===== config.mk =====
export PLATFORM = ihp-sg13g2
export DESIGN_NAME = integrator_tdm_sequencer_flat
export DESIGN_NICKNAME = d
export VERILOG_FILES = /design/src/rtl/integrator_tdm_sequencer_if.sv /design/src/rtl/integrator_tdm_sequencer.sv /design/src/flat_wrapper.sv
export SDC_FILE = /design/constraint.sdc
export NUM_CORES = 1
export LEC_CHECK = 0
export BUFFER_PORTS_ARGS = -buffer_cell sg13g2_buf_1
export CAP_MARGIN = 0
export CORE_ASPECT_RATIO = 0.7
export CORE_MARGIN = 25
export CORE_UTILIZATION = 34
export DETAILED_ROUTE_END_ITERATION = 7
export PLACE_DENSITY = 0.56
export SETUP_SLACK_MARGIN = 0.1
export SLEW_MARGIN = 5
export SYNTH_ARGS = -nofsm -noshare
export SYNTH_HDL_FRONTEND = slang
export SYNTH_SLANG_ARGS = --single-unit

===== constraint.sdc =====
create_clock -name MCLK_I -period 2.75 [get_ports MCLK_I]
set_input_delay 0.275 -clock MCLK_I [delete_from_list [all_inputs] [get_ports MCLK_I]]
set_output_delay 0.275 -clock MCLK_I [all_outputs]
set_load 0.02 [all_outputs]

===== src/rtl/integrator_tdm_sequencer_if.sv =====
// Bus bundle for the TDM integrator: sample-side inputs and the
// sample-aligned result outputs. Clock and reset stay as plain ports.
interface integrator_tdm_sequencer_if #(
  parameter int DATA_BIT_WIDTH = 5,
  parameter int CH_NUM         = 4
);
  logic                             CLK_I;
  logic [CH_NUM*DATA_BIT_WIDTH-1:0] DATA_I;
  logic [CH_NUM-1:0]                CLR_I;
  logic                             CLK_O;
  logic [CH_NUM*DATA_BIT_WIDTH-1:0] DATA_O;
  logic [CH_NUM-1:0]                OFDET_O;
  logic [CH_NUM-1:0]                UFDET_O;
  logic                             BUSY_O;
  logic                             OVRN_O;

  // Front end / consumer side: drives samples, receives results.
  modport master (
    output CLK_I, DATA_I, CLR_I,
    input  CLK_O, DATA_O, OFDET_O, UFDET_O, BUSY_O, OVRN_O
  );

  // Sequencer side.
  modport slave (
    input  CLK_I, DATA_I, CLR_I,
    output CLK_O, DATA_O, OFDET_O, UFDET_O, BUSY_O, OVRN_O
  );
endinterface


===== src/rtl/integrator_tdm_sequencer.sv =====
// Time-division multiplexed bank of saturating integrators. One signed
// adder is shared by all channels: each sample edge snapshots the inputs,
// walks the channels one per MCLK cycle, then publishes every result at
// once together with a sample-aligned output clock.
module integrator_tdm_sequencer #(
  parameter int DATA_BIT_WIDTH = 5,
  parameter int CH_NUM         = 4,
  parameter int CH_BIT_WIDTH   = 2
) (
  input  logic                        MCLK_I,
  input  logic                        RST_I,
  integrator_tdm_sequencer_if.slave   bus
);

  localparam int W = DATA_BIT_WIDTH;

  localparam logic [W-1:0]            ACC_MAX = {1'b0, {(W-1){1'b1}}};
  localparam logic [W-1:0]            ACC_MIN = {1'b1, {(W-1){1'b0}}};
  localparam logic [CH_BIT_WIDTH-1:0] CH_LAST = CH_BIT_WIDTH'(CH_NUM - 1);
  localparam logic [CH_BIT_WIDTH-1:0] CH_ONE  = CH_BIT_WIDTH'(1);

  typedef enum logic [1:0] {
    ST_IDLE = 2'd0,
    ST_RUN  = 2'd1,
    ST_DONE = 2'd2
  } state_t;

  state_t                  state_q;
  logic                    clk_d_q;
  logic [CH_BIT_WIDTH-1:0] ch_q;

  logic [W-1:0]            snap_data_q [CH_NUM];
  logic [CH_NUM-1:0]       snap_clr_q;
  logic [W-1:0]            acc_q       [CH_NUM];
  logic [CH_NUM-1:0]       of_q;
  logic [CH_NUM-1:0]       uf_q;

  logic [CH_NUM*W-1:0]     data_o_q;
  logic [CH_NUM-1:0]       ofdet_q;
  logic [CH_NUM-1:0]       ufdet_q;
  logic                    clk_o_q;
  logic                    busy_q;
  logic                    ovrn_q;

  // Per-channel view of the packed input bus.
  logic [W-1:0]            data_in [CH_NUM];

  genvar gi;
  generate
    for (gi = 0; gi < CH_NUM; gi++) begin : g_unpack
      assign data_in[gi] = bus.DATA_I[gi*W +: W];
    end
  endgenerate

  // CLK_I is only sampled; edges are found against its one-cycle delay.
  logic rise_d;
  logic fall_d;
  assign rise_d =  bus.CLK_I & ~clk_d_q;
  assign fall_d = ~bus.CLK_I &  clk_d_q;

  // Shared datapath: the channel selected by ch_q.
  logic [W-1:0] sel_acc;
  logic [W-1:0] sel_in;
  logic         sel_clr;
  logic [W:0]   sum_d;
  logic [W-1:0] acc_d;
  logic         of_d;
  logic         uf_d;

  assign sel_acc = acc_q[ch_q];
  assign sel_in  = snap_data_q[ch_q];
  assign sel_clr = snap_clr_q[ch_q];
  assign sum_d   = {sel_acc[W-1], sel_acc} + {sel_in[W-1], sel_in};

  // Saturating add (or clear) for the channel currently being served.
  always_comb begin
    acc_d = sum_d[W-1:0];
    of_d  = 1'b0;
    uf_d  = 1'b0;
    if (sel_clr) begin
      acc_d = '0;
    end else if (sum_d[W:W-1] == 2'b01) begin
      acc_d = ACC_MAX;
      of_d  = 1'b1;
    end else if (sum_d[W:W-1] == 2'b10) begin
      acc_d = ACC_MIN;
      uf_d  = 1'b1;
    end
  end

  // Frame sequencer: snapshot, per-channel update, publish; all outputs registered.
  always_ff @(posedge MCLK_I or posedge RST_I) begin
    if (RST_I) begin
      state_q    <= ST_IDLE;
      clk_d_q    <= 1'b1;
      ch_q       <= '0;
      snap_clr_q <= '0;
      of_q       <= '0;
      uf_q       <= '0;
      data_o_q   <= '0;
      ofdet_q    <= '0;
      ufdet_q    <= '0;
      clk_o_q    <= 1'b0;
      busy_q     <= 1'b0;
      ovrn_q     <= 1'b0;
      for (int k = 0; k < CH_NUM; k++) begin
        acc_q[k]       <= '0;
        snap_data_q[k] <= '0;
      end
    end else begin
      clk_d_q <= bus.CLK_I;

      // A fall drops CLK_O; a publish in the same cycle overrides it below.
      if (fall_d) begin
        clk_o_q <= 1'b0;
      end

      case (state_q)
        ST_IDLE: begin
          if (rise_d) begin
            for (int k = 0; k < CH_NUM; k++) begin
              snap_data_q[k] <= data_in[k];
            end
            snap_clr_q <= bus.CLR_I;
            ch_q       <= '0;
            busy_q     <= 1'b1;
            state_q    <= ST_RUN;
          end
        end

        ST_RUN: begin
          if (rise_d) begin
            ovrn_q <= 1'b1;
          end
          acc_q[ch_q] <= acc_d;
          of_q[ch_q]  <= of_d;
          uf_q[ch_q]  <= uf_d;
          if (ch_q == CH_LAST) begin
            state_q <= ST_DONE;
          end else begin
            ch_q <= ch_q + CH_ONE;
          end
        end

        ST_DONE: begin
          if (rise_d) begin
            ovrn_q <= 1'b1;
          end
          for (int k = 0; k < CH_NUM; k++) begin
            data_o_q[k*W +: W] <= acc_q[k];
          end
          ofdet_q <= of_q;
          ufdet_q <= uf_q;
          clk_o_q <= 1'b1;
          busy_q  <= 1'b0;
          state_q <= ST_IDLE;
        end

        default: begin
          state_q <= ST_IDLE;
          busy_q  <= 1'b0;
        end
      endcase
    end
  end

  assign bus.DATA_O  = data_o_q;
  assign bus.OFDET_O = ofdet_q;
  assign bus.UFDET_O = ufdet_q;
  assign bus.CLK_O   = clk_o_q;
  assign bus.BUSY_O  = busy_q;
  assign bus.OVRN_O  = ovrn_q;

endmodule

===== src/flat_wrapper.sv =====
// flat-port wrapper written by rule: the top's interface ports become plain ports
module integrator_tdm_sequencer_flat 
#(
  parameter int DATA_BIT_WIDTH = 5,
  parameter int CH_NUM         = 4,
  parameter int CH_BIT_WIDTH   = 2
)
  (MCLK_I, RST_I, bus_CLK_I, bus_DATA_I, bus_CLR_I, bus_CLK_O, bus_DATA_O, bus_OFDET_O, bus_UFDET_O, bus_BUSY_O, bus_OVRN_O);
  integrator_tdm_sequencer_if #(.DATA_BIT_WIDTH(DATA_BIT_WIDTH), .CH_NUM(CH_NUM)) bus_i ();
  input  logic MCLK_I;
  input  logic RST_I;
  input wire logic [$bits(bus_i.CLK_I)-1:0] bus_CLK_I;
  input wire logic [$bits(bus_i.DATA_I)-1:0] bus_DATA_I;
  input wire logic [$bits(bus_i.CLR_I)-1:0] bus_CLR_I;
  output wire logic [$bits(bus_i.CLK_O)-1:0] bus_CLK_O;
  output wire logic [$bits(bus_i.DATA_O)-1:0] bus_DATA_O;
  output wire logic [$bits(bus_i.OFDET_O)-1:0] bus_OFDET_O;
  output wire logic [$bits(bus_i.UFDET_O)-1:0] bus_UFDET_O;
  output wire logic [$bits(bus_i.BUSY_O)-1:0] bus_BUSY_O;
  output wire logic [$bits(bus_i.OVRN_O)-1:0] bus_OVRN_O;
  assign bus_i.CLK_I = bus_CLK_I;
  assign bus_i.DATA_I = bus_DATA_I;
  assign bus_i.CLR_I = bus_CLR_I;
  assign bus_CLK_O = bus_i.CLK_O;
  assign bus_DATA_O = bus_i.DATA_O;
  assign bus_OFDET_O = bus_i.OFDET_O;
  assign bus_UFDET_O = bus_i.UFDET_O;
  assign bus_BUSY_O = bus_i.BUSY_O;
  assign bus_OVRN_O = bus_i.OVRN_O;
  integrator_tdm_sequencer #(.DATA_BIT_WIDTH(DATA_BIT_WIDTH), .CH_NUM(CH_NUM), .CH_BIT_WIDTH(CH_BIT_WIDTH)) u_core (.MCLK_I(MCLK_I), .RST_I(RST_I), .bus(bus_i));
endmodule

===== ihp-sg13g2_excerpts/config.mk =====
# Some lines of ihp-sg13g2/config.mk
# The design's config.mk overrides what is set with ?=.
export DONT_USE_CELLS += \
sg13g2_lgcp_1 \
sg13g2_sighold \
sg13g2_slgcp_1 \
sg13g2_dfrbp_2
export CORE_MARGIN ?= 17.5
export PLACE_DENSITY ?= 0.65
export MIN_ROUTING_LAYER    ?= Metal2
export MAX_ROUTING_LAYER    ?= Metal5

===== ihp-sg13g2_excerpts/tech.lef =====
# Some lines of ihp-sg13g2/lef/sg13g2_tech.lef
LAYER Metal2
  TYPE ROUTING ;
  DIRECTION VERTICAL ;
  PITCH 0.48 ;
  WIDTH 0.20 ;
END Metal2
LAYER Metal3
  TYPE ROUTING ;
  DIRECTION HORIZONTAL ;
  PITCH 0.42 ;
  WIDTH 0.20 ;
END Metal3
LAYER Metal4
  TYPE ROUTING ;
  DIRECTION VERTICAL ;
  PITCH 0.48 ;
  WIDTH 0.20 ;
END Metal4
LAYER Metal5
  TYPE ROUTING ;
  DIRECTION HORIZONTAL ;
  PITCH 0.42 ;
  WIDTH 0.20 ;
END Metal5
# Some lines of ihp-sg13g2/lef/sg13g2_stdcell.lef
SITE CoreSite
  CLASS CORE ;
  SIZE 0.48 BY 3.78 ;
END CoreSite

===== ihp-sg13g2_excerpts/setRC.tcl =====
# Some lines of ihp-sg13g2/setRC.tcl
# Resistance in kohm and capacitance in pF, per um of wire. Final timing uses extracted values instead.
set_layer_rc -layer Metal2 -resistance 2.53519E-03 -capacitance 1.69121E-04
set_layer_rc -layer Metal3 -resistance 1.54329E-03 -capacitance 1.82832E-04
set_layer_rc -layer Metal4 -resistance 6.31424E-04 -capacitance 1.66454E-04
set_layer_rc -layer Metal5 -resistance 6.84051E-04 -capacitance 8.57431E-05
set_wire_rc -signal -resistance 2.07259E-03 -capacitance 1.73072E-04
set_wire_rc -clock -resistance 2.48603E-03 -capacitance 1.44812E-04

===== ihp-sg13g2_excerpts/cells.lib =====
/* Parts of the Liberty data used for synthesis and timing (excerpt, values as in the source).
   Cells: for some kinds of gate, the type with the most total area after synthesis of run 1. It
   also covers part of the worst setup path after synthesis of run 1. Some of that path's arcs have
   their delay table, in full. Of an arc's conditions, only those that set its delay on the path are
   kept. Further tables are examples, with their first few index points only. Everything else is
   left out. */
/* ihp-sg13g2/lib/sg13g2_stdcell_typ_1p20V_25C.lib */
library (sg13g2_stdcell_typ_1p20V_25C) {
  delay_model : table_lookup;
  capacitive_load_unit (1,pf);
  leakage_power_unit : "1pW";
  time_unit : "1ns";
  voltage_unit : "1V";
  nom_temperature : 25;
  nom_voltage : 1.2;
  operating_conditions (sg13g2_stdcell_typ_1p20V_25C) {
    process : 1;
    temperature : 25;
    voltage : 1.2;
  }
  lu_table_template (TIMING_DELAY_7x7ds1) {
    variable_1 : input_net_transition;
    variable_2 : total_output_net_capacitance;
  }
  power_lut_template (passive_POWER_7x1ds1) {
    variable_1 : input_transition_time;
  }
  cell (sg13g2_dfrbpq_1) {
    area : 48.9888;
    cell_leakage_power : 510.516;
    pin (Q) {
      direction : "output";
      function : "IQ";
      max_capacitance : 0.3;
      timing () {
        related_pin : "CLK";
        timing_sense : non_unate;
        timing_type : rising_edge;
        cell_rise (TIMING_DELAY_7x7ds1) {
          index_1 ("0.0186, 0.0966, 0.174, 0.3294, 0.6408, 1.263, 2.5074");
          index_2 ("0.001, 0.0234, 0.039, 0.0648, 0.108, 0.18, 0.3");
          values ( \
            "0.156312, 0.221556, 0.264872, 0.336742, 0.456284, 0.655461, 0.98727", \
            "0.193883, 0.259702, 0.303134, 0.374646, 0.494267, 0.693571, 1.02603", \
            "0.219552, 0.28525, 0.328671, 0.400172, 0.519756, 0.718981, 1.05283", \
            "0.258003, 0.323679, 0.367198, 0.438686, 0.558207, 0.75734, 1.0894", \
            "0.313349, 0.378983, 0.422406, 0.494019, 0.613563, 0.812697, 1.14462", \
            "0.389671, 0.455303, 0.498808, 0.570266, 0.689911, 0.889149, 1.22102", \
            "0.492522, 0.55849, 0.601935, 0.673454, 0.793027, 0.992345, 1.32417" \
          );
        }
      }
    }
    pin (CLK) {
      direction : "input";
      capacitance : 0.00276968;
      rise_capacitance : 0.00296935;
      fall_capacitance : 0.00253673;
      internal_power () {
        rise_power (passive_POWER_7x1ds1) {
          index_1 ("0.0186, 0.0966");
          values ( \
            "0.0110468, 0.0106605" \
          );
        }
      }
    }
    pin (D) {
      direction : "input";
      capacitance : 0.00141962;
      rise_capacitance : 0.00140953;
      fall_capacitance : 0.00142972;
    }
    pin (RESET_B) {
      direction : "input";
      capacitance : 0.00508666;
      rise_capacitance : 0.00509659;
      fall_capacitance : 0.00507838;
    }
    ff (IQ,IQN) {
      clear : "RESET_B'";
      clocked_on : "CLK";
      next_state : "D";
    }
  }
  cell (sg13g2_mux2_1) {
    area : 18.144;
    cell_leakage_power : 246.339;
    pin (X) {
      direction : "output";
      function : "(!S*A0)+(S*A1)";
      max_capacitance : 0.3;
    }
    pin (A0) {
      direction : "input";
      capacitance : 0.00278055;
      rise_capacitance : 0.00282301;
      fall_capacitance : 0.00273808;
    }
    pin (A1) {
      direction : "input";
      capacitance : 0.00288461;
      rise_capacitance : 0.0029269;
      fall_capacitance : 0.00284232;
    }
    pin (S) {
      direction : "input";
      capacitance : 0.00505031;
      rise_capacitance : 0.00509659;
      fall_capacitance : 0.00500403;
    }
  }
  cell (sg13g2_mux4_1) {
    area : 38.1024;
    pin (X) {
      direction : "output";
      function : "(A0*(!S0*!S1))+(A1*(S0*!S1))+(A2*(!S0*S1))+(A3*(S0*S1))";
      max_capacitance : 0.3;
      timing () {
        related_pin : "S0";
        timing_sense : negative_unate;
        timing_type : combinational;
        when : "(A2 * !A3 * S1)";
        cell_fall (TIMING_DELAY_7x7ds1) {
          index_1 ("0.0186, 0.0966, 0.174, 0.3294, 0.6408, 1.263, 2.5074");
          index_2 ("0.001, 0.0234, 0.039, 0.0648, 0.108, 0.18, 0.3");
          values ( \
            "0.194835, 0.275779, 0.316005, 0.376246, 0.473544, 0.633285, 0.898353", \
            "0.234428, 0.315231, 0.355565, 0.416041, 0.513167, 0.672991, 0.938279", \
            "0.259685, 0.3404, 0.380296, 0.440952, 0.538142, 0.697789, 0.963171", \
            "0.296848, 0.377372, 0.417106, 0.477745, 0.574825, 0.734406, 0.999884", \
            "0.352369, 0.433161, 0.472763, 0.533236, 0.630368, 0.789764, 1.05485", \
            "0.432988, 0.514317, 0.554269, 0.61458, 0.711835, 0.871289, 1.13639", \
            "0.545097, 0.628162, 0.66899, 0.729649, 0.827378, 0.987331, 1.25271" \
          );
        }
      }
    }
    pin (A0) {
      direction : "input";
      capacitance : 0.0027824;
      rise_capacitance : 0.00282588;
      fall_capacitance : 0.00273892;
    }
    pin (A1) {
      direction : "input";
      capacitance : 0.00275974;
      rise_capacitance : 0.00280055;
      fall_capacitance : 0.00271894;
    }
    pin (A2) {
      direction : "input";
      capacitance : 0.00278105;
      rise_capacitance : 0.0028228;
      fall_capacitance : 0.0027393;
    }
    pin (A3) {
      direction : "input";
      capacitance : 0.00284281;
      rise_capacitance : 0.00288339;
      fall_capacitance : 0.00280222;
    }
    pin (S0) {
      direction : "input";
      capacitance : 0.00824878;
      rise_capacitance : 0.00983066;
      fall_capacitance : 0.0066669;
    }
    pin (S1) {
      direction : "input";
      capacitance : 0.00501805;
      rise_capacitance : 0.0050733;
      fall_capacitance : 0.0049628;
    }
  }
  cell (sg13g2_nand4_1) {
    area : 10.8864;
    pin (Y) {
      direction : "output";
      function : "!(A*B*C*D)";
      max_capacitance : 0.3;
      timing () {
        related_pin : "A";
        timing_sense : negative_unate;
        timing_type : combinational;
        cell_fall (TIMING_DELAY_7x7ds1) {
          index_1 ("0.0186, 0.0966, 0.174, 0.3294, 0.6408, 1.263, 2.5074");
          index_2 ("0.001, 0.0234, 0.039, 0.0648, 0.108, 0.18, 0.3");
          values ( \
            "0.0571422, 0.23621, 0.358715, 0.560983, 0.899797, 1.46363, 2.40448", \
            "0.0832838, 0.269501, 0.392465, 0.595222, 0.934148, 1.49842, 2.43911", \
            "0.101703, 0.302745, 0.426483, 0.629321, 0.968394, 1.53301, 2.47339", \
            "0.128065, 0.362824, 0.492718, 0.69756, 1.03638, 1.60097, 2.54196", \
            "0.166688, 0.458366, 0.607765, 0.829731, 1.17673, 1.74079, 2.68016", \
            "0.222943, 0.598115, 0.783269, 1.04512, 1.43144, 2.02012, 2.9652", \
            "0.306275, 0.798252, 1.03454, 1.36326, 1.83016, 2.50546, 3.51282" \
          );
        }
      }
    }
    pin (A) {
      direction : "input";
      capacitance : 0.00287103;
      rise_capacitance : 0.00290247;
      fall_capacitance : 0.00283958;
    }
    pin (B) {
      direction : "input";
      capacitance : 0.00301034;
      rise_capacitance : 0.00310698;
      fall_capacitance : 0.00291369;
    }
    pin (C) {
      direction : "input";
      capacitance : 0.00302907;
      rise_capacitance : 0.00313842;
      fall_capacitance : 0.00291972;
    }
    pin (D) {
      direction : "input";
      capacitance : 0.00299934;
      rise_capacitance : 0.00312127;
      fall_capacitance : 0.00287742;
    }
  }
  cell (sg13g2_o21ai_1) {
    area : 9.072;
    cell_leakage_power : 126.64;
    pin (Y) {
      direction : "output";
      function : "!((A1+A2)*B1)";
      max_capacitance : 0.3;
    }
    pin (A1) {
      direction : "input";
      capacitance : 0.00337155;
      rise_capacitance : 0.00346418;
      fall_capacitance : 0.00327892;
    }
    pin (A2) {
      direction : "input";
      capacitance : 0.0033406;
      rise_capacitance : 0.00352754;
      fall_capacitance : 0.00315366;
    }
    pin (B1) {
      direction : "input";
      capacitance : 0.00320963;
      rise_capacitance : 0.00329962;
      fall_capacitance : 0.00311964;
    }
  }
}

; Word-level counts from Yosys, hierarchy flattened
; Cells that the tools add are included.
[totals]
rom_bits = 0
ramBits = 0
n_memories = 0
elab_cells = 84
out_inout_bits = 31
latchBits = 0
register_bits = 88
input_bits = 27
[classes]
n_reduce_logical = 11
n_lt_le_gt_ge = 4
bitwise = 6
mul = 0
n_shift = 0
muxes = 33
div_mod_pow = 0
n_eq_ne = 8
addsub = 2
[op_table]
columns = cell, n
row1 = 5-bit two-way mux, 8
row2 = 5-bit binary-select mux with 2-bit select, 2
row3 = 20-bit bitwise mux, 1
row4 = 5-bit demux with 2-bit select, 1
row5 = 1-bit two-way mux, 10
row6 = 4-bit bitwise mux, 2
row7 = 2-bit two-way mux, 4
row8 = 2-bit one-hot mux with 2 select lines, 2
row9 = 2-bit AND reduction, 4
row10 = 5-bit by 5-bit adder with 6-bit output, 1
row11 = "2-bit == test, second input constant", 3
row12 = "2-bit by 1-bit == test with 1-bit output, second input constant", 2
row13 = "2-bit by 1-bit != test with 1-bit output, second input constant", 2
row14 = 2-bit nonzero test, 2
row15 = "3-bit >= comparator, second input constant", 1
row16 = "2-bit by 3-bit less-than comparator with 1-bit output, second input constant", 1
row17 = "3-bit by 1-bit less-than comparator with 1-bit output, second input constant", 1
row18 = 1-bit inverter, 3
row19 = 2-bit inverter with 3-bit output, 1
row20 = 3-bit AND reduction, 1
row21 = "2-bit by 1-bit adder with 2-bit output, second input constant", 1
row22 = 1-bit AND, 2
row23 = 1-bit binary-select mux with 2-bit select, 1
row24 = 1-bit demux with 2-bit select, 1
row25 = other kinds (6), 7

; Logic depth before layout (Yosys ltp)
; Gate-level depths: netlist of run 1.
[logic_depth]
word_depth = 10
mapped_depth = 10
mapped_depth_nobuf = 7

; Least setup slack after synthesis of run 1
; No wires, ideal clock.
[synth_timing]
kind = register to register
startpoint = register u_core.ch_q[0]
endpoint = register u_core.acc_q[13] (netlist name)
setup_ns = 0.123
path_slack_ns = 1.211
arrival_ns = 1.415
required_ns = 2.627
n_path_buf = 3
period_less_slack_ns = 1.539
path_stages_with_launch = 11
path_cell_list = dfrbpq_1 -> buf_16 -> buf_16 -> mux4_1 -> or2_1 -> a21oi_2 -> a21o_2 -> or3_1 -> buf_8 -> nand4_1 -> mux2_1
[synth_via]
elab_chain_len = 10
[synth_lines]
columns = element, line_no
row1 = "start, declared", integrator_tdm_sequencer.sv:30  ; logic [CH_BIT_WIDTH-1:0] ch_q;
row2 = "start signal, assigned", integrator_tdm_sequencer.sv:141  ; ch_q <= ch_q + CH_ONE;
row3 = 2-bit inverter with 3-bit output (not written as such), "integrator_tdm_sequencer.sv:70, integrator_tdm_sequencer.sv:71, integrator_tdm_sequencer.sv:135"
row4 = 5-bit binary-select mux with 2-bit select (on tied branches), "integrator_tdm_sequencer.sv:70, integrator_tdm_sequencer.sv:71"
row5 = 5-bit two-way mux (on tied branches) (2 in a row), "integrator_tdm_sequencer.sv:70, integrator_tdm_sequencer.sv:71"
row6 = 5-bit by 5-bit adder with 6-bit output, integrator_tdm_sequencer.sv:73  ; assign sum_d = {sel_acc[W-1], sel_acc} + {sel_in[W-1], sel_in};
row7 = 2-bit == test, integrator_tdm_sequencer.sv:85  ; end else if (sum_d[W:W-1] == 2'b10) begin
row8 = 5-bit two-way mux, integrator_tdm_sequencer.sv:85
row9 = 5-bit two-way mux, integrator_tdm_sequencer.sv:82  ; end else if (sum_d[W:W-1] == 2'b01) begin
row10 = 5-bit two-way mux, integrator_tdm_sequencer.sv:80  ; if (sel_clr) begin
row11 = 20-bit bitwise mux (*), integrator_tdm_sequencer.sv:135  ; acc_q[ch_q] <= acc_d;
row12 = "end signal, assigned by index", integrator_tdm_sequencer.sv:107  ; acc_q[k] <= '0;
row13 = "end signal, assigned by index", integrator_tdm_sequencer.sv:135
row14 = "end, declared", integrator_tdm_sequencer.sv:34  ; logic [W-1:0] acc_q [CH_NUM];
; Every way passes the cells marked *; elsewhere a longest branch is shown, timed or not. The select of a mux whose other input is x is not followed.
; A chain may end at the register's enable or synchronous reset.

; Worst setup path after layout of run 1
[layout_timing]
startpoint = register u_core.ch_q[0]
endpoint = register u_core.acc_q[8] (netlist name)
; Same word-level chain as after synthesis.

; Use of the excerpt's cells after synthesis of run 1
[synth_cells_by_type]
columns = cell_type, n, area_um2
row1 = dfrbpq_1, 88, 4311.0
row2 = mux2_1, 69, 1251.9
row3 = mux4_1, 11, 419.1
row4 = o21ai_1, 15, 136.1
row5 = nand4_1, 2, 21.8
row6 = types not in the excerpt (24), 95, 954.3
row7 = all cells, 280, 7094.3

; Cell delays on the worst setup path before layout of run 1
; No wires, ideal clock.
[synth_path_start]
kind = register to register
launch_clock_arrival_ns = 0.0000
[synth_path_arcs]
columns = cell_type, arc, edge_in_out, input_slew_ns, load_cap_pF, arc_delay_ns, out_arrival_ns
row1 = dfrbpq_1, CLK to Q, rise to rise, 0.0000, 0.0173, 0.1948, 0.1948
row2 = buf_16, A to X, rise to rise, 0.0798, 0.0468, 0.0947, 0.2896
row3 = buf_16, A to X, rise to rise, 0.0283, 0.0847, 0.0772, 0.3668
row4 = mux4_1, S0 to X, rise to fall, 0.0352, 0.0098, 0.2350, 0.6018
row5 = or2_1, B to X, fall to fall, 0.0593, 0.0142, 0.1413, 0.7431
row6 = a21oi_2, A2 to Y, fall to rise, 0.0608, 0.0060, 0.0808, 0.8239
row7 = a21o_2, A1 to X, rise to rise, 0.0540, 0.0115, 0.1213, 0.9452
row8 = or3_1, A to X, rise to rise, 0.0421, 0.0087, 0.1002, 1.0454
row9 = buf_8, A to X, rise to rise, 0.0480, 0.0224, 0.0785, 1.1239
row10 = nand4_1, A to Y, rise to fall, 0.0260, 0.0113, 0.1420, 1.2659
row11 = mux2_1, A1 to X, fall to fall, 0.1591, 0.0014, 0.1496, 1.4155
[synth_path_end]
arrival_ns = 1.4155
required_ns = 2.6267
path_slack_ns = 1.2112

==> flow_metrics.py, run 1 <==
metrics = {
    "die": {
        "core_region_area_mm2": 0.02014,
        "die_h_um": 170.9,
        "pin_count": 58,
        "row_count": 31,
        "dieArea_mm2": 0.03804,
        "initial_utilization_pct": 35.23,
        "die_w_um": 222.7,
        "tap-cell-count": 0,
    },
    "global_routing": {
        "grt_max_degree": 17,
        "track_usage_pct": 4.424,
        "overflow": 0,
        "grt_pass1_vias": 2658,
        "grt_pass1_wl_um": 18300,
        "antenna_found_initial": 0,
    },
    "critical_path": {
        "cp-end-kind": "flip-flop",
        "cp_max_fo": 8,
        "cp.arrival_ns": 2.16,
        "critical_path_required_ns": 2.93,
        "startpoint_type": "flip-flop",
        "r2r_setup_slack_ns": 0.77,
        "critPathKind": "reg -> reg",
    },
    "logic_synthesis": {
        "synth_ff_type": "dfrbpq_1",
        "yosysWarnings": 1,
        "syn_nets": 307,
        "ys_types": 29,
        "syn_area_mm2": 0.007094,
        "synth_cells": 280,
        "seq_area_frac_synth_pct": 60.77,
        "synth_area_per_cell_um2": 25.34,
        "ys_seq_elements": 88,
    },
    "place": {
        "hpwlAfterDp_um": 9274,
        "gp_congestion": 0.4743,
        "portBuffers": 57,
    },
    "final_layout": {
        "fin_nets": 396,
        "drive_above_1_share_pct": 6.933,
        "most-common-layout-cells": "dfrbpq_1 (88), buf_1 (81), mux2_1 (69), buf_16 (16)",
        "fill_cells": 1189,
        "mostFrequentLayoutCell": "dfrbpq_1",
        "antenna_cells": 0,
        "syn2layout_area_growth_pct": 16.93,
    },
    "detailed_routing": {
        "drt_first_pass_iters": 4,
        "metal2_length_um": 5877,
        "viasPerCell": 6.043,
        "metal3_wirelength_um": 5904,
        "wl_metal4_um": 27,
        "wirelength_um": 11810,
        "top_layer": "Metal4",
        "num_vias": 2266,
        "drc": 0,
        "first_iter_violations": 64,
        "wl_per_cell_um": 31.49,
        "drtAntennaViolNets": 0,
    },
    "timing": {
        "relSlewSlack_pct": 89.17,
        "slew_violations": 0,
        "finClkSkew_ns": 0.01344,
        "fmax_mhz": 506.0,
        "hold_violations": 0,
        "finalSetupTns_ns": 0,
        "worstMarginPinSlew_ns": 0.2715,
        "drv_fanout": 1,
        "setup_viol": 0,
        "rsz0062_at_grt": "no",
        "period_minus_slack_ns": 1.976,
        "hold_ws_ns": 0.1204,
        "period_share_pct": 71.87,
    },
    "power": {
        "power.density_mw_per_mm2": 666.2,
        "peakVddDrop_v": 0.007430,
        "power_leakage_nw": 796.7,
    },
    "clock_network": {
        "ctsRootBufferMaster": "buf_8",
        "htreeDepth": 4,
        "insertion_delay_ns": 0.30,
        "cts_tree": "built",
        "post_cts_resized": 0,
        "cts_setup_buffers": 0,
        "holdBufCountCts": 0,
        "clk_pin_slew_ns": 0.03,
        "clock_sinks": 88,
        "cts_buffers": 17,
        "clockBufferDepth": 2,
    },
    "outcome": {
        "status": "finished with violations",
        "violations": "max-fanout violations",
    },
    "min_path": {
        "worstHoldPathType": "in -> reg",
    },
    "flow_run": {
        "drv_cap": 0,
    },
}
==> worst max-delay path, cell delays in order, from the launching register on <==
cell and delay (ns):
dfrbpq_1 0.30, buf_2 0.28, mux4_1 0.32, or2_1 0.16, a21oi_2 0.10, a21o_2 0.14, or3_1 0.18, nand4_1 0.22
mux2_1 0.17
==> sequential cells by signal (all words and copies together) (netlist names) <==
| register | cells |
|---|---|
| u_core.bus.OFDET_O | 4 |
| u_core.bus.UFDET_O | 4 |
| u_core.bus.CLK_O | 1 |
| u_core.bus.DATA_O | 20 |
| u_core.clk_d_q | 1 |
| u_core.state_q | 2 |
| u_core.bus.BUSY_O | 1 |
| u_core.bus.OVRN_O | 1 |
| u_core.acc_q | 20 |
| u_core.of_q | 4 |
| u_core.ch_q | 2 |
| u_core.snap_data_q | 20 |
| u_core.snap_clr_q | 4 |
| u_core.uf_q | 4 |
==> Yosys cell counts, types with 4 or more instances <==
library cell	number	share of area [%]
a21oi_1	6	0.77
nand2b_1	6	0.77
o21ai_1	15	1.9
dfrbpq_1	88	61
or2_1	8	1.0
nor2_1	9	0.92
a21o_1	4	0.72
and2_1	6	0.77
nand2_1	13	1.3
buf_1	10	1.0
mux4_1	11	5.9
mux2_1	69	18
inv_1	7	0.54
==> path summary, 6_finish.rpt <==
| path | from | to | depth (start not counted) |
|---|---|---|---|
| min in group asynchronous | RST_I | u_core.state_q[1] | 2 |
| worst max-delay path | u_core.ch_q[0] | u_core.acc_q[8] | 8 |
| worst min register to register | u_core.bus.BUSY_O | u_core.bus.BUSY_O | 2 |
| max in group asynchronous | RST_I | u_core.bus.DATA_O[12] | 5 |
| worst max register to register | u_core.ch_q[0] | u_core.acc_q[8] | 8 |
| worst min-delay path | bus_CLK_I | u_core.clk_d_q | 2 |
==> logic make-up after synthesis <==
kind of cell	share of synthesized area (%)
compound gates	4.577
simple gates	6.701
flops	60.77
buf+inv	3.581
mux	23.56
xor+xnor	0.8184
==> per-stage QoR <==
step	util [%]	power, mW	setup slack (ns)	area, um2	instances
detailed placement	37.26	4.301	0.7381	7503	350
CTS	41.20	5.591	0.7371	8295	375
global placement	37.26	4.299	0.8685	7503	350
global route	41.20	5.837	0.5981	8295	375
floorplan	-	3.972	0.7457	7094	280
finish	41.20	5.526	0.7736	8295	375
==> power breakdown <==
group / switching, mW / total, mW / internal [mW]
registers: 0.204 / 2.67 / 2.47
clock network: 0.392 / 1.27 / 0.879
logic: 0.770 / 1.58 / 0.811
==> final cells by class <==
cell class / instances / area, um2 / share of cell area [%]
flip-flops and latches: 88 / 4311 / 51.97
multi-input cells: 170 / 2529 / 30.49
clock buffers: 17 / 749.3 / 9.033
repair buffers: 85 / 624.2 / 7.524
clock inverters: 8 / 43.55 / 0.5249
inverters: 7 / 38.10 / 0.4593
==> metal layers <==
layer | GRT usage (%) | vias to the layer above
Metal1 | - | 1269
Metal2 | 9.761 | 987
Metal3 | 8.082 | 10
Metal4 | 0 | 0
Metal5 | 0 | -
Power figures use the tool's default switching activity.
==> run 2: changes to the inputs <==
Clock period 2.75 ns to 2.1 ns, I/O delays scaled along.
==> run 2 against run 1 <==
The flow still finishes with violations (max-fanout violations). Sequential share of layout area decreased by 0.27 points. Clock power increased by 32%. Critical path depth increased by 1. Fmax increased by 9.1%. Design area increased by 0.52%. First-iteration DRC count increased by 61%. Flip-flop and latch count unchanged. Cell count increased by 1.1%. Global-route usage increased by 0.12 points. Via count increased by 3.4%. Sequential power increased by 31%. Die area unchanged. Critical path type unchanged. Highest routed layer unchanged.
==> flow_metrics.py, run 2 (same netlist as run 1, synthesis figures left out) <==
metrics = {
    "outcome": {
        "status": "finished with violations",
        "violations": "max-fanout violations",
    },
    "power": {
        "peakVddDrop_v": 0.01456,
        "power.density_mw_per_mm2": 875.8,
        "power_leakage_nw": 798.5,
        "power_mw": 7.303,
    },
    "detailed_routing": {
        "viasPerCell": 6.179,
        "first_iter_violations": 103,
        "drt_first_pass_iters": 4,
        "drtAntennaViolNets": 0,
        "wirelength_um": 12020,
        "drc": 0,
        "wl_per_cell_um": 31.71,
        "num_vias": 2342,
    },
    "final_layout": {
        "most-common-layout-cells": "dfrbpq_1 (88), buf_1 (85), mux2_1 (69), buf_16 (16)",
        "antenna_cells": 0,
        "drive_above_1_share_pct": 6.860,
        "mostFrequentLayoutCell": "dfrbpq_1",
        "fin_nets": 400,
        "syn2layout_area_growth_pct": 17.54,
    },
    "timing": {
        "hold_violations": 0,
        "period_minus_slack_ns": 1.811,
        "finalSetupTns_ns": 0,
        "period_share_pct": 86.24,
        "fmax_mhz": 552.2,
        "rsz0062_at_grt": "no",
        "fin_ws_ns": 0.2890,
        "slew_violations": 0,
        "relSlewSlack_pct": 87.03,
        "drv_fanout": 1,
        "worstMarginPinSlew_ns": 0.3251,
        "setup_viol": 0,
        "finClkSkew_ns": 0.003723,
    },
    "flow_run": {
        "drv_cap": 0,
    },
    "critical_path": {
        "startpoint_type": "flip-flop",
        "critical_path_required_ns": 2.28,
        "cp_max_fo": 8,
        "cp.arrival_ns": 1.99,
        "critPathKind": "reg -> reg",
        "cp-end-kind": "flip-flop",
        "r2r_setup_slack_ns": 0.29,
    },
    "min_path": {
        "worstHoldPathType": "in -> reg",
    },
    "die": {
        "initial_utilization_pct": 35.23,
        "tap-cell-count": 0,
        "core_region_area_mm2": 0.02014,
        "dieArea_mm2": 0.03804,
        "die_h_um": 170.9,
        "row_count": 31,
        "die_w_um": 222.7,
        "pin_count": 58,
    },
    "clock_network": {
        "clk_pin_slew_ns": 0.03,
        "clockBufferDepth": 2,
        "insertion_delay_ns": 0.29,
        "post_cts_resized": 0,
        "htreeDepth": 4,
        "ctsRootBufferMaster": "buf_8",
        "cts_buffers": 17,
        "cts_tree": "built",
        "clock_sinks": 88,
    },
    "global_routing": {
        "grt_max_degree": 17,
        "track_usage_pct": 4.545,
        "grt_pass1_vias": 2714,
        "grt_pass1_wl_um": 18860,
        "overflow": 0,
        "antenna_found_initial": 0,
    },
    "place": {
        "gp_congestion": 0.4802,
        "portBuffers": 57,
        "pre_cts_ws_ns": 0.2439,
        "hpwlAfterDp_um": 9317,
    },
}
==> run 2: cell count changes in the layout (fill, tap and decap cells not counted) <==
cell / before / now
buf_1: 81 / 85
buf_2: 4 / 3
buf_8: 1 / 2
==> run 2: final timing paths <==
path	startpoint	endpoint	depth (start not counted)
max	u_core.ch_q[0]	u_core.acc_q[18]	9
min	bus_CLK_I	u_core.clk_d_q	2
max reg2reg	u_core.ch_q[0]	u_core.acc_q[18]	9
min reg2reg	u_core.bus.OFDET_O[0]	u_core.bus.OFDET_O[0]	2
max in group asynchronous	RST_I	u_core.bus.DATA_O[13]	5
min in group asynchronous	RST_I	u_core.snap_clr_q[3]	2
==> run 2: worst max-delay path, stage by stage, from the launching register on <==
cell and delay (ns):
dfrbpq_1 0.33, buf_8 0.16, mux4_1 0.26, or2_1 0.16, a21oi_2 0.09, a21o_2 0.13, or3_1 0.19, nand4_1 0.14
buf_2 0.12, mux2_1 0.12
==> run 2: per-layer routing <==
layer	GRT usage [%]	wire length (um)
Metal2	9.352	5619
Metal3	8.831	6384
Metal4	0	15
Metal5	0	0
==> run 2: through the flow <==
stage	hold WS, ns	cells	cell area (um2)	util [%]
after floorplan	0.2608	280	7094	-
after global placement	0.2772	353	7537	37.43
after detailed placement	0.2796	353	7537	37.43
after CTS	0.04052	378	8330	41.37
after global routing	0.05562	379	8339	41.41
final	0.06111	379	8339	41.41
==> run 2: layout make-up <==
type / instances / area [um2]
Clock inverter: 8 / 43.55
Clock buffer: 17 / 749.3
Fill cell: 1168 / 11800
Inverter: 7 / 38.10
Sequential cell: 88 / 4311
Multi-Input combinational cell: 170 / 2529
Timing Repair Buffer: 89 / 667.7
==> run 2: report_power, final <==
part,switching (mW),internal [mW]
logic,1.02,1.09
clock network,0.524,1.15
registers,0.274,3.24
==> run 2: repair_timing <==
| item | 4_1_cts | 5_1_grt |
|---|---|---|
| setup buffers | 0 | 1 |
| hold buffers | 0 | 0 |
| endpoints found under the setup margin | 0 | 4 |
| hold endpoints to repair | 0 | 0 |
==> run 3: changes to the inputs <==
Settings changed: CORE_UTILIZATION 34 to 60, PLACE_DENSITY 0.56 to 0.89.
Clock period 2.1 ns to 2.35 ns, I/O delays scaled along.
==> run 3 against run 2 <==
The run still ends with max-fanout violations unresolved. Sequential share of layout area increased by 2.5 points. Hold slack got worse by 0.012 ns. Combinational power decreased by 11%. Die area decreased by 33%. Cell count decreased by 0.53%. Non-clock buffer count decreased by 2. Global-route usage increased by 1.9 points. Setup slack improved by 0.10 ns. Utilization increased by 29 points. Clock power decreased by 47%. First-iteration DRC count increased by 29%. Highest routed layer is now Metal5.
==> flow_metrics.py, run 3 (same netlist as run 1, synthesis figures left out) <==
metrics = {
    "place": {
        "gp_congestion": 0.4832,
        "pre_cts_ws_ns": 0.4317,
        "placed_cells": 352,
        "hpwlAfterDp_um": 8910,
        "portBuffers": 57,
        "place_area_mm2": 0.007521,
    },
    "detailed_routing": {
        "drtAntennaViolNets": 0,
        "viasPerCell": 6.451,
        "wirelength_um": 11440,
        "wl_per_cell_um": 30.34,
        "drc": 0,
        "num_vias": 2432,
        "drt_first_pass_iters": 5,
        "first_iter_violations": 133,
    },
    "critical_path": {
        "crit_slowest_cell": "dfrbpq_1",
        "critical_path_required_ns": 2.56,
        "startpoint_type": "flip-flop",
        "crit_start": "u_core.ch_q[0]",
        "cp-end-kind": "flip-flop",
        "slowest_delay_ns": 0.31,
        "cp_max_fo": 8,
        "r2r_setup_slack_ns": 0.39,
        "crit_family": "simple AND/OR/NAND/NOR gates",
        "critPathKind": "reg -> reg",
        "cp_cell_sequence": "buf_4 -> mux4_1 -> or2_1 -> a21oi_2 -> a21o_2 -> or3_1 -> nand4_1 -> mux2_1",
        "r2r_start": "u_core.ch_q[0]",
        "cp.arrival_ns": 2.17,
        "path_buf_inv": 1,
    },
    "power": {
        "peakVddDrop_v": 0.007523,
        "power.density_mw_per_mm2": 743.7,
        "power_leakage_nw": 260.7,
        "power_mw": 5.917,
    },
    "die": {
        "core_region_area_mm2": 0.01123,
        "tap-cell-count": 0,
        "die_h_um": 141.0,
        "row_count": 23,
        "initial_utilization_pct": 63.20,
        "die_w_um": 180.0,
        "dieArea_mm2": 0.02537,
        "pin_count": 58,
    },
    "timing": {
        "relSlewSlack_pct": 73.24,
        "fin_ws_ns": 0.3929,
        "finClkSkew_ns": 0.01020,
        "fmax_mhz": 510.9,
        "period_minus_slack_ns": 1.957,
        "hold_ws_ns": 0.04865,
        "slew_violations": 0,
        "hold_violations": 0,
        "worstMarginPinSlew_ns": 0.6710,
        "setup_viol": 0,
        "finalSetupTns_ns": 0,
        "drv_fanout": 1,
        "rsz0062_at_grt": "no",
        "period_share_pct": 83.28,
    },
    "clock_network": {
        "cts_tree": "built",
        "clock_sinks": 88,
        "htreeDepth": 4,
        "cts_setup_buffers": 0,
        "holdBufCountCts": 0,
        "clockBufferDepth": 2,
        "cts_buffers": 17,
        "ctsRootBufferMaster": "buf_4",
        "post_cts_resized": 0,
        "clk_pin_slew_ns": 0.03,
        "insertion_delay_ns": 0.34,
    },
    "final_layout": {
        "fin_cells": 377,
        "utilization_pct": 70.87,
        "fin_nets": 398,
        "drive_above_1_share_pct": 6.631,
        "fin_area_mm2": 0.007956,
        "regArea_mm2": 0.004311,
        "antenna_cells": 0,
        "most-common-layout-cells": "dfrbpq_1 (88), buf_1 (84), mux2_1 (69), buf_8 (16)",
        "mostFrequentLayoutCell": "dfrbpq_1",
        "multiInputGateArea_mm2": 0.002529,
        "syn2layout_area_growth_pct": 12.15,
        "fill_cells": 469,
    },
    "min_path": {
        "worstHoldPathType": "in -> reg",
        "hold_path.startpoint": "bus_CLK_I",
    },
    "outcome": {
        "violations": "max-fanout violations",
        "status": "finished with violations",
    },
    "global_routing": {
        "grt_max_degree": 17,
        "grt_pass1_vias": 2678,
        "overflow": 0,
        "grt_pass1_wl_um": 18210,
        "antenna_found_initial": 0,
        "track_usage_pct": 6.478,
    },
    "flow_run": {
        "drv_cap": 0,
    },
}
==> run 3: cell type report <==
class                      instances  share of cell area, %
sequential                        88                  54.18
multi-input combinational        170                  31.79
timing repair buffer              87                  8.073
clock buffer                      17                  4.926
clock inverter                     8                 0.5473
inverter                           7                 0.4789
==> run 3: worst reg2reg max path: cells and delay by family, from the launching register on <==
kind / cells / stage delay, ns
AO/OA/AOI/OAI: 2 / 0.24
AND/OR/NAND/NOR: 3 / 0.62
flip-flops: 1 / 0.31
multiplexers: 2 / 0.46
buffers and inverters: 1 / 0.22
==> run 3: path summary, 6_finish.rpt <==
| kind | endpoint | cells after the start |
|---|---|---|
| worst max register to register | u_core.acc_q[18] | 8 |
| max in group asynchronous | u_core.snap_data_q[12] | 4 |
| worst min register to register | u_core.bus.OFDET_O[1] | 2 |
| min in group asynchronous | u_core.acc_q[14] | 3 |
| worst min-delay path | u_core.clk_d_q | 2 |
| worst max-delay path | u_core.acc_q[18] | 8 |
==> run 3: power breakdown <==
group	switching (mW)	total (mW)	internal [mW]
Sequential	0.248	3.13	2.89
Combinational	0.935	1.89	0.955
Clock	0.369	0.892	0.523
==> run 3: per-layer routing <==
layer | global-route usage (%) | wire length (um) | up-vias
Metal5 | 0 | 17 | -
Metal4 | 0 | 176 | 2
Metal3 | 10.82 | 5202 | 41
Metal2 | 15.58 | 6042 | 1121
Metal1 | - | - | 1268
